--- src/rtl/iqdemap_qpsk_pack.sv ---
// QPSK hard-decision demapper: slices signed I/Q to 2 bits, packs 64 symbols per
// 128-bit word with a low-confidence count, and queues words in a 2-entry show-ahead buffer.
module iqdemap_qpsk_pack #(
  parameter logic [10:0] THRESH = 11'd64
) (
  input  logic         CLK,
  input  logic         RST,
  input  logic         ce,
  input  logic         valid_i,
  input  logic         sync_i,
  input  logic [10:0]  xr,
  input  logic [10:0]  xi,
  input  logic         rd_en,
  output logic [127:0] data_o,
  output logic [6:0]   lowconf_o,
  output logic         word_valid,
  output logic         full,
  output logic         overflow,
  output logic         partial_drop,
  output logic         valid_raw,
  output logic [1:0]   raw
);

  // Magnitude at 12 bits so that -1024 maps to +1024 instead of wrapping.
  function automatic logic [11:0] abs12(input logic [10:0] v);
    logic [11:0] ext;
    ext = {v[10], v};
    if (v[10]) begin
      abs12 = 12'd0 - ext;
    end else begin
      abs12 = ext;
    end
  endfunction

  logic         accept;
  logic [11:0]  abs_r;
  logic [11:0]  abs_i;
  logic         lowconf;

  logic [127:0] word;
  logic [5:0]   k;
  logic [6:0]   cnt;

  logic [5:0]   idx;
  logic [6:0]   base_cnt;
  logic [127:0] word_next;
  logic [6:0]   cnt_next;
  logic [6:0]   cnt_keep;
  logic [5:0]   k_next;
  logic         push;
  logic         discard;

  logic [127:0] slot1_d;
  logic [6:0]   slot1_c;
  logic [1:0]   occ;
  logic         pop;

  logic [127:0] n_d0;
  logic [6:0]   n_c0;
  logic [127:0] n_d1;
  logic [6:0]   n_c1;
  logic [1:0]   n_occ;
  logic         set_ovf;

  assign accept  = ce & valid_i;
  assign abs_r   = abs12(xr);
  assign abs_i   = abs12(xi);
  assign lowconf = (abs_r < {1'b0, THRESH}) | (abs_i < {1'b0, THRESH});
  assign pop     = rd_en & word_valid;

  // Symbol placement, per-word count and word completion for the accepted symbol.
  always_comb begin
    idx       = k;
    base_cnt  = cnt;
    word_next = word;
    cnt_next  = cnt;
    cnt_keep  = cnt;
    k_next    = k;
    push      = 1'b0;
    discard   = 1'b0;
    if (accept) begin
      if (sync_i) begin
        idx      = 6'd0;
        base_cnt = 7'd0;
        discard  = (k != 6'd0);
      end else begin
        idx      = k;
        base_cnt = cnt;
      end
      // Symbol 0 lands in the MSBs; stale bits of a dropped partial word are
      // all overwritten before the next completed word is pushed.
      word_next[7'd127 - {idx, 1'b0}] = xr[10];
      word_next[7'd126 - {idx, 1'b0}] = xi[10];
      cnt_next = base_cnt + {6'd0, lowconf};
      if (idx == 6'd63) begin
        push     = 1'b1;
        k_next   = 6'd0;
        cnt_keep = 7'd0;
      end else begin
        k_next   = idx + 6'd1;
        cnt_keep = cnt_next;
      end
    end else begin
      k_next   = k;
      cnt_keep = cnt;
    end
  end

  // Output buffer next state; slot 0 is the head and drives data_o directly.
  always_comb begin
    n_d0    = data_o;
    n_c0    = lowconf_o;
    n_d1    = slot1_d;
    n_c1    = slot1_c;
    n_occ   = occ;
    set_ovf = 1'b0;
    case (occ)
      2'd0: begin
        if (push) begin
          n_d0  = word_next;
          n_c0  = cnt_next;
          n_occ = 2'd1;
        end else begin
          n_occ = 2'd0;
        end
      end
      2'd1: begin
        if (push && pop) begin
          n_d0  = word_next;
          n_c0  = cnt_next;
          n_occ = 2'd1;
        end else if (push) begin
          n_d1  = word_next;
          n_c1  = cnt_next;
          n_occ = 2'd2;
        end else if (pop) begin
          n_occ = 2'd0;
        end else begin
          n_occ = 2'd1;
        end
      end
      2'd2: begin
        if (push && pop) begin
          n_d0  = slot1_d;
          n_c0  = slot1_c;
          n_d1  = word_next;
          n_c1  = cnt_next;
          n_occ = 2'd2;
        end else if (pop) begin
          n_d0  = slot1_d;
          n_c0  = slot1_c;
          n_occ = 2'd1;
        end else if (push) begin
          set_ovf = 1'b1;
          n_occ   = 2'd2;
        end else begin
          n_occ = 2'd2;
        end
      end
      default: begin
        n_occ = 2'd0;
      end
    endcase
  end

  // Packing state and raw slice outputs.
  always_ff @(posedge CLK or negedge RST) begin
    if (!RST) begin
      word         <= 128'd0;
      k            <= 6'd0;
      cnt          <= 7'd0;
      partial_drop <= 1'b0;
      valid_raw    <= 1'b0;
      raw          <= 2'b00;
    end else begin
      word         <= word_next;
      k            <= k_next;
      cnt          <= cnt_keep;
      partial_drop <= discard;
      valid_raw    <= accept;
      if (accept) begin
        raw <= {xr[10], xi[10]};
      end else begin
        raw <= raw;
      end
    end
  end

  // Output buffer registers and status flags derived from the next occupancy.
  always_ff @(posedge CLK or negedge RST) begin
    if (!RST) begin
      data_o     <= 128'd0;
      lowconf_o  <= 7'd0;
      slot1_d    <= 128'd0;
      slot1_c    <= 7'd0;
      occ        <= 2'd0;
      word_valid <= 1'b0;
      full       <= 1'b0;
      overflow   <= 1'b0;
    end else begin
      data_o     <= n_d0;
      lowconf_o  <= n_c0;
      slot1_d    <= n_d1;
      slot1_c    <= n_c1;
      occ        <= n_occ;
      word_valid <= (n_occ != 2'd0);
      full       <= (n_occ == 2'd2);
      overflow   <= overflow | set_ovf;
    end
  end

endmodule
--- config.mk ---
export PLATFORM = asap7
export DESIGN_NAME = iqdemap_qpsk_pack
export DESIGN_NICKNAME = d
export VERILOG_FILES = /design/src/rtl/iqdemap_qpsk_pack.sv
export SDC_FILE = /design/constraint.sdc
export NUM_CORES = 1
export LEC_CHECK = 0
export BUFFER_PORTS_ARGS = -buffer_cell BUFx2_ASAP7_75t_R
export CAP_MARGIN = 15
export CORE_ASPECT_RATIO = 0.7
export CORE_MARGIN = 1
export CORE_UTILIZATION = 60
export CORNER = BC
export CTS_CLUSTER_SIZE = 14
export DETAILED_ROUTE_END_ITERATION = 12
export GPL_ROUTABILITY_DRIVEN = 0
export GPL_TIMING_DRIVEN = 1
export PLACE_DENSITY = 0.86
export SLEW_MARGIN = 20
export SYNTH_ARGS = -nofsm -noshare
export SYNTH_HDL_FRONTEND = slang
export SYNTH_SLANG_ARGS = --single-unit
--- constraint.sdc ---
# times in ps, capacitances in fF
create_clock -name CLK -period 510 [get_ports CLK]
set_clock_uncertainty 20 [all_clocks]
set_input_delay 102 -clock CLK [delete_from_list [all_inputs] [get_ports CLK]]
set_output_delay 102 -clock CLK [all_outputs]
set_load 0.5 [all_outputs]
-- Word-level counts from Yosys, hierarchy flattened
Index checks and enable logic that the tools add are counted.
- bits in registers: 420
- input port bits: 28
- output and inout port bits: 142
- logic and storage cells: 95
- $add $sub $neg: 6
- order comparisons: 6
- eq/ne operators: 10
- multiplexer cells: 45
- bitwise logic cells: 4
- reductions and logical operators: 10
- operators with widths (kind ; count):
    $mux 128 ; 6
    $pmux 128 s3 ; 1
    $bwmux 128 ; 2
    $pmux 128 s2 ; 1
    $mux 7 ; 9
    $lt 12x7->1 const B ; 2
    $mux 12 ; 2
    $sub 1x11->12 const A ; 2
    $pmux 7 s3 ; 1
    $mux 6 ; 3
    $lt 7x8->1 const B ; 2
    $demux 1 s7 ; 2
    $ge 7x1->1 const B ; 2
    $pmux 7 s2 ; 1
    $sub 7x7->7 const A ; 2
    $mux 1 ; 12
    $ne 2x2->1 const B ; 5
    $mux 2 ; 4
    $reduce_and 4->1 ; 2
    $add 7x1->7 ; 1
    $add 6x1->6 const B ; 1
    $eq 6x6->1 const B ; 1
    $pmux 2 s3 ; 1
    $reduce_bool 6->1 ; 1
    9 further kinds ; 15

-- Logic depth before layout (Yosys ltp)
Gate-level depths: netlist (run 1).
- depth after elaboration: 13
- depth in mapped cells: 10
- depth with buffers taken out: 7

-- Least setup slack after synthesis (run 1)
Ideal clock, no wire load.
- path kind: input to register
- start point: in sync_i
- end point: reg data_o[69]
- setup time: 15.1 ps
- data arrival time: 269.6 ps
- data required time: 474.9 ps
- path slack: 205.3 ps
- stages: 8
- buffers on the path: 3
- path through: BUFx2 > NOR2x1 > AND5x1 > AO21x1 > BUFx3 > BUFx2 > OA211x2 > AOI21x1
- cells in the longest elaborated chain, start to end: 12
- elaborated cells on any way between the ends: 29
- classes of those cells: add/sub (2); order compare (4); eq/ne (4); mux (15); reduce/logical (4)
- RTL lines (what ; line ; text):
    start, declared ; 10 ; input logic sync_i,
    $mux 6 (*) ; 82 ; if (sync_i) begin
    $mux 6 (*) ; 81 ; if (accept) begin
    $sub 7x7->7 ; 92 ; word_next[7'd127 - {idx, 1'b0}] = xr[10];
    $lt 7x8->1 (not written as such) or $ge 7x1->1 (tied branches) ; 92 ;
    $logic_and 1x1->1 (not written as such) ; 92 ;
    $mux 1 (not written as such) ; 92 ;
    $demux 1 s7 ; 92 ;
    $bwmux 128 ; 92 ;
    $bwmux 128 ; 93 ; word_next[7'd126 - {idx, 1'b0}] = xi[10];
    $mux 128 ; 81 ;
    $mux 128 (on tied branches) ; 128, 119 ;
    $pmux 128 s3 ; 117 ; case (occ)
    end signal, assigned ; 201 ; data_o <= n_d0;
    end, declared ; 14 ; output logic [127:0] data_o,
Mark *: on every way between the ends. The rest lies on a longest branch, timed or not. The select of a mux whose other input is x is not followed.
A chain may end at the register's enable or synchronous reset.

-- Worst setup path after layout (run 1)
- start point: reg occ[0]
- end point: reg slot1_d[54]
- cells in the longest elaborated chain, start to end: 3
- elaborated cells on any way between the ends: 8
- classes of those cells: eq/ne (5); mux (1); reduce/logical (2)
- RTL lines (what ; line ; text):
    start, declared ; 55 ; logic [1:0] occ;
    start signal, assigned ; 205 ; occ <= n_occ;
    $eq 2x1->1 or $eq 2x2->1 (tied branches) ; 117 ;
    $ne 2x2->1 (no line) or $reduce_bool 2->1 (tied branches) ; -- ;
    $reduce_and 4->1 (no line) ; -- ;
    end signal, assigned ; 203 ; slot1_d <= n_d1;
    end, declared ; 53 ; logic [127:0] slot1_d;
Parallel ways exist; a longest one is shown, timed or not.

==> results of run 1 <==
==> cell usage in the layout (no fill, tap or decap), drive strengths merged <==
master,netlist,routed
XNOR2,3,3
NOR3,2,2
AOI22,1,1
BUF,155,232
NAND2,197,197
AOI21,128,128
AND4,9,9
OR2,6,6
AND3,136,136
AO32,2,2
OA211,76,76
AO221,4,4
OR3,81,81
AND2,91,91
INV,239,239
AND5,6,6
OA21,148,148
NOR2,62,62
DFFASRHQN,419,419
OR5,10,10
AO21,217,217
OR4,7,7
TIEHI,1,419
OAI21,2,2
AO22,1,1
==> final cells by class <==
type	count	share of cell area [%]
tap	171	1.497
inverter	239	3.152
sequential	419	47.70
timing repair buffer	194	4.597
clock buffer	38	3.367
tie	419	5.503
multi-input combinational	1189	34.19
==> state kept, by name, indices dropped and copies added, names as in the netlist <==
register and count:
data_o 128, slot1_d 128, word 128, cnt 7, lowconf_o 7, slot1_c 7
k 6, raw 2, full 1, occ 1, overflow 1, partial_drop 1
valid_raw 1, word_valid 1
==> worst max-delay path, cell delays in order, from the launching register on <==
cell and delay [ps]:
DFFASRHQNx1 96, INVx1 21, OA211x2 34, AO21x1 27, NAND2x2 48, BUFx6f 36
OA21x2 29
==> cell families (layout without fill, tap and decap cells) <==
group | count (synthesis) | count (layout) | share of synthesized area, %
compound gates | 579 | 579 | 20.06
xor+xnor | 3 | 3 | 0.1630
buf+inv | 394 | 471 | 7.640
flops | 419 | 419 | 53.80
other cells | 1 | 419 | 0.01482
simple gates | 607 | 607 | 18.32
==> layer usage <==
layer | vias to the layer above | global-route usage (%) | part of all wire [%]
M1 | 7150 | - | -
M2 | 11400 | 31.26 | 33
M3 | 1988 | 24.96 | 49
M4 | 220 | 2.847 | 15
M5 | 6 | 2.272 | 2.7
M6 | 2 | 0 | 0.032
M7 | - | 0.1524 | 0.15
==> power by group <==
| group | internal (mW) | total [mW] | switching, mW |
|---|---|---|---|
| clock | 0.616 | 1.07 | 0.450 |
| combinational | 0.0525 | 0.183 | 0.130 |
| sequential | 1.03 | 1.05 | 0.0206 |
| total | 1.70 | 2.30 | 0.601 |
==> final timing paths <==
kind / start / endpoint / slack [ps] / depth (start not counted)
min reg2reg: overflow / overflow / 19 / 1
min in group CLK: overflow / overflow / 19 / 1
max in group asynchronous: RST / word[26] / 302 / 2
max reg2reg: occ[0] / slot1_d[54] / 145 / 6
min: RST / slot1_d[118] / 17 / 1
max: occ[0] / slot1_d[54] / 145 / 6
==> stage by stage <==
stage,instances,cell area (µm²),utilization [%]
detailed placement,2631,321.8,66.24
floorplan,2421,313.5,-
global route,2669,333.0,68.55
CTS,2669,333.0,68.55
global placement,2631,321.8,66.24
finish,2669,333.0,68.55
==> results.txt, run 1 <==
Status = finished clean
Total wire length = 6197 µm
RSZ-0062 raised after global routing = no
Antenna Cells = 0
Wire per inst = 2.322 µm
WP data arrival = 394 ps
M2 Routed Length = 2031 µm
Core area = 485.8 µm²
Post-route DRC = 0
Fmax = 2.742 GHz
Fillcell total = 2336
Total GRT Usage = 12.46%
DP HPWL = 3984 µm
Slew Viols, Final = 0
CP required = 539 ps
Largest area contributor in the netlist = DFFASRHQNx1
Cts bufs inserted = 35
Hold Buf Count CTS = 0
Largest net degree at the start of global routing = 121
Nature of the critical path endpoint = flip-flop
Io pins = 170
Worst-margin pin slew = 232.0 ps
Total power = 2.298 mW
Worst skew pair latency = 69 ps
Die footprint = 586.2 µm²
Mean Syn Cell Area = 0.1474 µm²
IR drop worst, VDD = 3694 µV
Leakage = 196.0 nW
Die X = 28.51 µm
# nets final = 2525
First-pass GRT wire length = 9734 µm
Top_reg_cell synth = DFFASRHQNx1
Final setup viols = 0
Top post-synthesis cells by count = DFFASRHQNx1 (419), INVx1 (238), AO21x1 (217)
CP Max Fanout = 54
Synth Instances = 2003
Synth area leaders = DFFASRHQNx1 (54%), AO21x1 (6.4%), NAND2x1 (5.8%)
Sequential area share after synthesis = 53.80%
Worst-path clk slew = 11 ps
Mapped Area = 295.2 µm²
Root Buffer = BUFx8
Post-route worst setup slack = 145.3 ps
Worst hold-check path type = in -> async
YS warnings = 1
Final Cycle Share = 71.50%
Setup Fix Bufs, Post-CTS = 0
Initial Util = 60.77%
Rows = 68
Clock sinks = 419
Total gr overflow = 0
Yosys reg bits = 419
Synth cell types = 31
Crit path launch type = flip-flop
Worst Path Class, Setup = reg -> reg
M3 WL = 3029 µm
FFs w/ async S/R, synth = 100.0%
Area Growth Syn to Fin = 12.81%
Final hold vios = 0
Port buffer count = 169
Hold Slack = 17.09 ps
Most common cell in the synthesized netlist = DFFASRHQNx1
Multi-input gate area = 113.9 µm²
Post-synth top area share = 53.80%
CTS H-tree depth = 2
DR pass1 iterations = 4
Post-CTS sizing = 0
Minimum clock period = 364.7 ps
Place WS = 100.1 ps
Via count = 20770
TNS Setup = 0 ps
DR vias/cell = 7.780
Vias in the first global route = 18600
# Max-Cap Violations = 0
CTS tree = built
Slew HR = 27.50%
DRT iter0 DRCs = 693
M4 wire len = 958 µm
Register area = 158.8 µm²
Layout cell share with drive strength beyond 1 = 22.50%
Pwr dens = 6900 nW/µm²
Deepest clock path buffer count = 3
ANT nets after route = 0
DIE HEIGHT = 20.56 µm
(Power assumes the default switching activity.)
==> run 2, diff against run 1 <==
--- a/config.mk
+++ b/config.mk
@@ -5,17 +5,18 @@
 export SDC_FILE = /design/constraint.sdc
 export NUM_CORES = 1
 export LEC_CHECK = 0
+export ABC_AREA = 1
 export BUFFER_PORTS_ARGS = -buffer_cell BUFx2_ASAP7_75t_R
 export CAP_MARGIN = 15
 export CORE_ASPECT_RATIO = 0.7
 export CORE_MARGIN = 1
-export CORE_UTILIZATION = 60
+export CORE_UTILIZATION = 55
 export CORNER = BC
 export CTS_CLUSTER_SIZE = 14
 export DETAILED_ROUTE_END_ITERATION = 12
 export GPL_ROUTABILITY_DRIVEN = 0
 export GPL_TIMING_DRIVEN = 1
-export PLACE_DENSITY = 0.86
+export PLACE_DENSITY = 0.84
 export SLEW_MARGIN = 20
 export SYNTH_ARGS = -nofsm -noshare
 export SYNTH_HDL_FRONTEND = slang
==> constraint.sdc (replaced) <==
# times in ps, capacitances in fF
create_clock -name CLK -period 305 [get_ports CLK]
set_clock_uncertainty 20 [all_clocks]
set_input_delay 61 -clock CLK [delete_from_list [all_inputs] [get_ports CLK]]
set_output_delay 61 -clock CLK [all_outputs]
set_load 0.5 [all_outputs]
==> run 2 against run 1 <==
  * Count of clock-buffer cells in the layout fell by 2
  * Cell count fell by 1.3%
  * Non-clock buffer count rose by 53
  * Sequential power rose by 140%
  * Via count fell by 6.6%
  * Worst setup slack got worse by 140 ps
  * Flip-flop and latch count did not move
  * Critical path type unchanged
  * Largest cell class unchanged
  * Critical path depth rose by 3
==> results.txt, run 2 <==
Final hold vios = 0
CP Max Fanout = 49
CP required = 334 ps
Root Buffer = BUFx8
Placed cells = 2587
Wire per inst = 2.282 µm
Total GRT Usage = 11.42%
Area Growth Syn to Fin = 15.99%
Fillcell total = 2550
Biggest regs = data_o (128), slot1_d (128), word (128)
Worst Path Class, Setup = reg -> reg
DRT iter0 DRCs = 600
Cts bufs inserted = 35
RSZ-0062 raised after global routing = no
Fmax = 3.347 GHz
Antenna Cells = 0
Mean Syn Cell Area = 0.1543 µm²
Total gr overflow = 0
Slew HR = 44.68%
Place WS = -8.330 ps
GRT Max-Usage Layer = M2
WP data arrival = 328 ps
CTS H-tree depth = 2
Nature of the critical path endpoint = flip-flop
Largest net degree at the start of global routing = 85
Io pins = 170
Final Non-Filler Cells = 2634
Status = finished clean
Clock sinks = 419
Largest area contributor in the netlist = DFFASRHQNx1
Synth area leaders = DFFASRHQNx1 (55%), NOR2x1 (8.3%), AO21x1 (7.4%)
Minimum clock period = 298.8 ps
Via count = 19400
Die X = 29.42 µm
Total wire length = 6011 µm
DR vias/cell = 7.366
CTS tree = built
Worst Setup EP = slot1_d[20]
ANT nets after route = 0
Worst hold-check path type = in -> reg
TNS Setup = 0 ps
Worst-path clk slew = 10 ps
Synth Instances = 1876
Core area = 517.4 µm²
Die footprint = 623.4 µm²
Commonest non-fill, non-tap cells in the layout = DFFASRHQNx1 (419), TIEHIx1 (419), NOR2x1 (275), AO21x1 (246), NAND2x1 (234)
Post-route DRC = 0
DP HPWL = 3999 µm
FFs w/ async S/R, synth = 100.0%
Layout cell share with drive strength beyond 1 = 19.12%
Worst skew pair latency = 70 ps
# nets final = 2486
Pwr dens = 17090 nW/µm²
Most common cell in the synthesized netlist = DFFASRHQNx1
Post-route worst setup slack = 6.246 ps
Reg2reg setup slack = 6 ps
FF-to-FF path depth = 9
M2 Resource Use GR = 28.43%
FF-to-FF End = slot1_d[20]
YS warnings = 1
Post-synth top area share = 54.88%
Worst-margin pin slew = 177.0 ps
Crit path launch type = flip-flop
First-pass GRT wire length = 9381 µm
Synth cell types = 26
Top post-synthesis cells by count = DFFASRHQNx1 (419), NOR2x1 (275), AO21x1 (246)
Initial Util = 55.93%
IR drop worst, VDD = 9446 µV
Vias in the first global route = 17650
Top_reg_cell synth = DFFASRHQNx1
# Max-Cap Violations = 0
Final Cycle Share = 97.95%
M3 Use GR = 23.03%
Port buffer count = 169
DR pass1 iterations = 4
Leakage = 185.4 nW
Slew Viols, Final = 0
Mapped Area = 289.4 µm²
Yosys reg bits = 419
Worst Setup SP = k[3]
Rows = 70
Deepest clock path buffer count = 3
Final setup viols = 0
DIE HEIGHT = 21.19 µm
GR M4 Demand/Resource = 2.840%
Sequential area share after synthesis = 54.88%
Reg2Reg Launch Point = k[3]
run 2: cell types whose count changed in the layout (fill, tap and decap cells not counted), sizes merged, moves of 39 or more:
| cell | before | now |
|---|---|---|
| AND2 | 91 | 21 |
| AND3 | 136 | 21 |
| AOI21 | 128 | 18 |
| AOI22 | 1 | 48 |
| BUF | 232 | 283 |
| INV | 239 | 188 |
| NAND2 | 197 | 236 |
| NOR2 | 62 | 275 |
| OA211 | 76 | 0 |
| OAI22 | 0 | 83 |
| OR3 | 81 | 0 |
run 2: report_power, final:
| group | internal [mW] | total (mW) | switching [mW] | leakage, nW |
|---|---|---|---|---|
| combinational | 0.673 | 1.44 | 0.766 | 121 |
| clock | 0.976 | 1.72 | 0.747 | 10.7 |
| sequential | 2.32 | 2.57 | 0.249 | 53.2 |
run 2: worst min-delay path by stage:
stage,from,endpoint,slack [ps],depth (start not counted)
after global routing,ce,raw[1],2,3
after floorplan,slot1_c[3],slot1_c[3],17,1
after global placement,slot1_c[3],slot1_c[3],18,1
after CTS,ce,raw[0],0.6,3
after detailed placement,slot1_c[3],slot1_c[3],18,1
final,ce,raw[0],2,3
run 2: critical path, stage by stage (launching register included):
cell and delay, ps:
DFFASRHQNx1 49, INVx1 19, AND3x1 24, NAND2x2 13, BUFx3 19, NOR2x1 23
AND2x6 31, BUFx24 24, NOR2x1 14, AO21x1 14
run 2: timing repair:
action                                  in CTS  in global routing
endpoints found under the setup margin       0                 24
resized for setup                            0                  1
hold buffers                                 3                  0
hold endpoints to repair                    39                  0
setup buffers                                0                  5
run 2: cell type report:
class,instances,area (µm²),share of cell area [%]
tap,176,5.132,1.529
sequential,419,158.8,47.32
inverter,187,8.267,2.463
timing repair buffer,247,21.24,6.328
clock inverter,1,0.1458,0.04343
clock buffer,36,10.57,3.149
tie,419,18.33,5.460
multi-input combinational,1149,113.2,33.71
run 2: kinds of logic (layout without fill, tap and decap cells):
family          after synthesis  in the layout  share of synthesized area (%)
simple gates                571            572                          17.64
buf+inv                     308            471                          6.101
compound gates              574            574                          21.20
other cells                   1            419                        0.01511
flops                       419            419                          54.88
xor+xnor                      3              3                         0.1662
run 2: metrics by stage:
stage	hold slack (ps)	instance area, µm²	utilization [%]	total power, mW
after floorplan	16.65	307.7	-	3.542
after global placement	17.65	323.8	62.58	4.018
after detailed placement	18.33	323.8	62.58	4.034
after CTS	0.5960	334.8	64.70	5.735
final	2.317	335.7	64.87	5.735
after global routing	1.543	335.7	64.87	5.896
run 2: routing by layer:
metal  routed length [µm]  vias up
M7                      0        -
M6                      0        0
M5                    151        0
M4                    809      181
M3                   2989     1541
M2                   2061    10860
M1                      -     6822
==> run 3, diff against run 2 <==
--- a/config.mk
+++ b/config.mk
@@ -10,13 +10,14 @@
 export CAP_MARGIN = 15
 export CORE_ASPECT_RATIO = 0.7
 export CORE_MARGIN = 1
-export CORE_UTILIZATION = 55
+export CORE_UTILIZATION = 56
 export CORNER = BC
+export CTS_BUF_LIST = BUFx4_ASAP7_75t_R
 export CTS_CLUSTER_SIZE = 14
 export DETAILED_ROUTE_END_ITERATION = 12
 export GPL_ROUTABILITY_DRIVEN = 0
 export GPL_TIMING_DRIVEN = 1
-export PLACE_DENSITY = 0.84
+export PLACE_DENSITY = 0.85
 export SLEW_MARGIN = 20
 export SYNTH_ARGS = -nofsm -noshare
 export SYNTH_HDL_FRONTEND = slang
==> run 3 against run 2 <==
  * Fmax down 0.89%
  * Worst setup slack worse by 2.7 ps
  * Cell count up 3.6%
  * Total power down 2.9%
  * Sequential share of layout area down 0.23 points
  * Worst hold slack better by 2.9 ps
  * First-iteration DRC count down 14%
  * Critical path depth unchanged
  * Largest cell class unchanged
==> results.txt, run 3 (same netlist as run 2, synthesis figures left out) <==
M4 wire len = 848 µm
Worst Path Class, Setup = reg -> reg
Slew HR = 28.33%
DP HPWL = 4050 µm
CP Max Fanout = 35
Core area = 512.3 µm²
Final Non-Filler Cells = 2730
Biggest regs = data_o (128), slot1_d (128), word (128)
Clock sinks = 419
Initial Util = 56.49%
Final core utilization = 65.85%
Wire per inst = 2.227 µm
Cts bufs inserted = 69
Layout cell share with drive strength beyond 1 = 22.12%
Worst hold-check path type = in -> reg
M2 Routed Length = 2056 µm
RSZ-0062 raised after global routing = no
Total power = 5.567 mW
Worst skew pair latency = 77 ps
Place WS = -17.27 ps
ANT nets after route = 0
Worst-path clk slew = 15 ps
Hold Buf Count CTS = 7
Nature of the critical path endpoint = flip-flop
DRT iter0 DRCs = 513
Antenna Cells = 0
DR vias/cell = 7.305
Final Cycle Share = 98.83%
Placed cells = 2601
Rows = 70
Fmax = 3.317 GHz
WP data arrival = 349 ps
Post-route worst setup slack = 3.564 ps
Post-CTS sizing = 0
Die footprint = 613.2 µm²
Final hold vios = 0
Total wire length = 6081 µm
Io pins = 170
Slew Viols, Final = 0
Worst-margin pin slew = 229.4 ps
Port buffer count = 169
CTS H-tree depth = 3
First-pass GRT wire length = 9566 µm
Vias in the first global route = 18290
IR drop worst, VDD = 7673 µV
Final setup viols = 0
CTS tree = built
Root Buffer = BUFx4
Area Growth Syn to Fin = 16.56%
Crit path launch type = flip-flop
DR pass1 iterations = 4
Leakage = 183.6 nW
Status = finished clean
# Max-Cap Violations = 0
M3 WL = 2985 µm
# nets final = 2535
Via count = 19940
Total GRT Usage = 12.00%
CP required = 353 ps
Pwr dens = 16500 nW/µm²
Die X = 29.17 µm
Post-route DRC = 0
Setup Fix Bufs, Post-CTS = 0
Commonest non-fill, non-tap cells in the layout = DFFASRHQNx1 (419), TIEHIx1 (419), NOR2x1 (275), AO21x1 (246), NAND2x1 (234)
Largest net degree at the start of global routing = 71
TNS Setup = 0 ps
Total gr overflow = 0
DIE HEIGHT = 21.02 µm
Deepest clock path buffer count = 3
Minimum clock period = 301.4 ps
-- run 3: changes by cell type in the layout (fill, tap and decap cells not counted) --
cell / change
BUFx6f: +4
INVx3: +1
BUFx16f: -30
BUFx3: +6
BUFx4: +102
BUFx2: +6
INVx8: -1
AND2x4: -1
BUFx8: -5
INVx2: +14
BUFx24: -1
INVx1: +1
-- run 3: cell type report --
class / instances / area, µm²
clock buffer: 102 / 10.41
tap: 176 / 5.132
fill: 2521 / 175.0
multi-input combinational: 1148 / 113.0
timing repair buffer: 263 / 22.42
tie: 419 / 18.33
inverter: 187 / 8.252
sequential: 419 / 158.8
clock inverter: 16 / 0.9477
-- run 3: through the flow --
step / hold slack, ps / instance area (µm²)
floorplan: 16.65 / 307.7
global placement: 17.70 / 324.9
detailed placement: 18.36 / 324.9
CTS: 1.303 / 336.8
global route: 0.06127 / 337.4
finish: 5.261 / 337.4
-- run 3: power breakdown --
group | switching, mW | internal (mW) | total, mW
sequential | 0.259 | 2.31 | 2.57
clock | 0.751 | 0.804 | 1.55
combinational | 0.764 | 0.674 | 1.44
-- run 3: final timing paths --
check | end | depth (start not counted) | start | slack, ps
max | data_o[103] | 9 | k[2] | 4
min | raw[1] | 4 | valid_i | 5
max reg2reg | data_o[103] | 9 | k[2] | 4
min reg2reg | slot1_c[3] | 1 | slot1_c[3] | 19
max in group asynchronous | data_o[101] | 7 | RST | 116
min in group asynchronous | data_o[25] | 5 | RST | 10
-- run 3: layer usage --
layer / vias up / part of all wire (%) / track usage [%]
M7: - / 0 / 0
M6: 0 / 0.033 / 0
M1: 6966 / - / -
M2: 11050 / 34 / 29.78
M3: 1704 / 49 / 23.97
M5: 2 / 3.1 / 2.645
M4: 220 / 14 / 2.841
-- run 3: worst max-delay path: stages (launching register included) --
cell and delay, ps:
DFFASRHQNx1 54, INVx1 26, AND3x1 28, NAND2x2 9, OR4x1 32, NAND2x2 17
BUFx6f 20, BUFx6f 23, BUFx3 29, OAI22x1 9
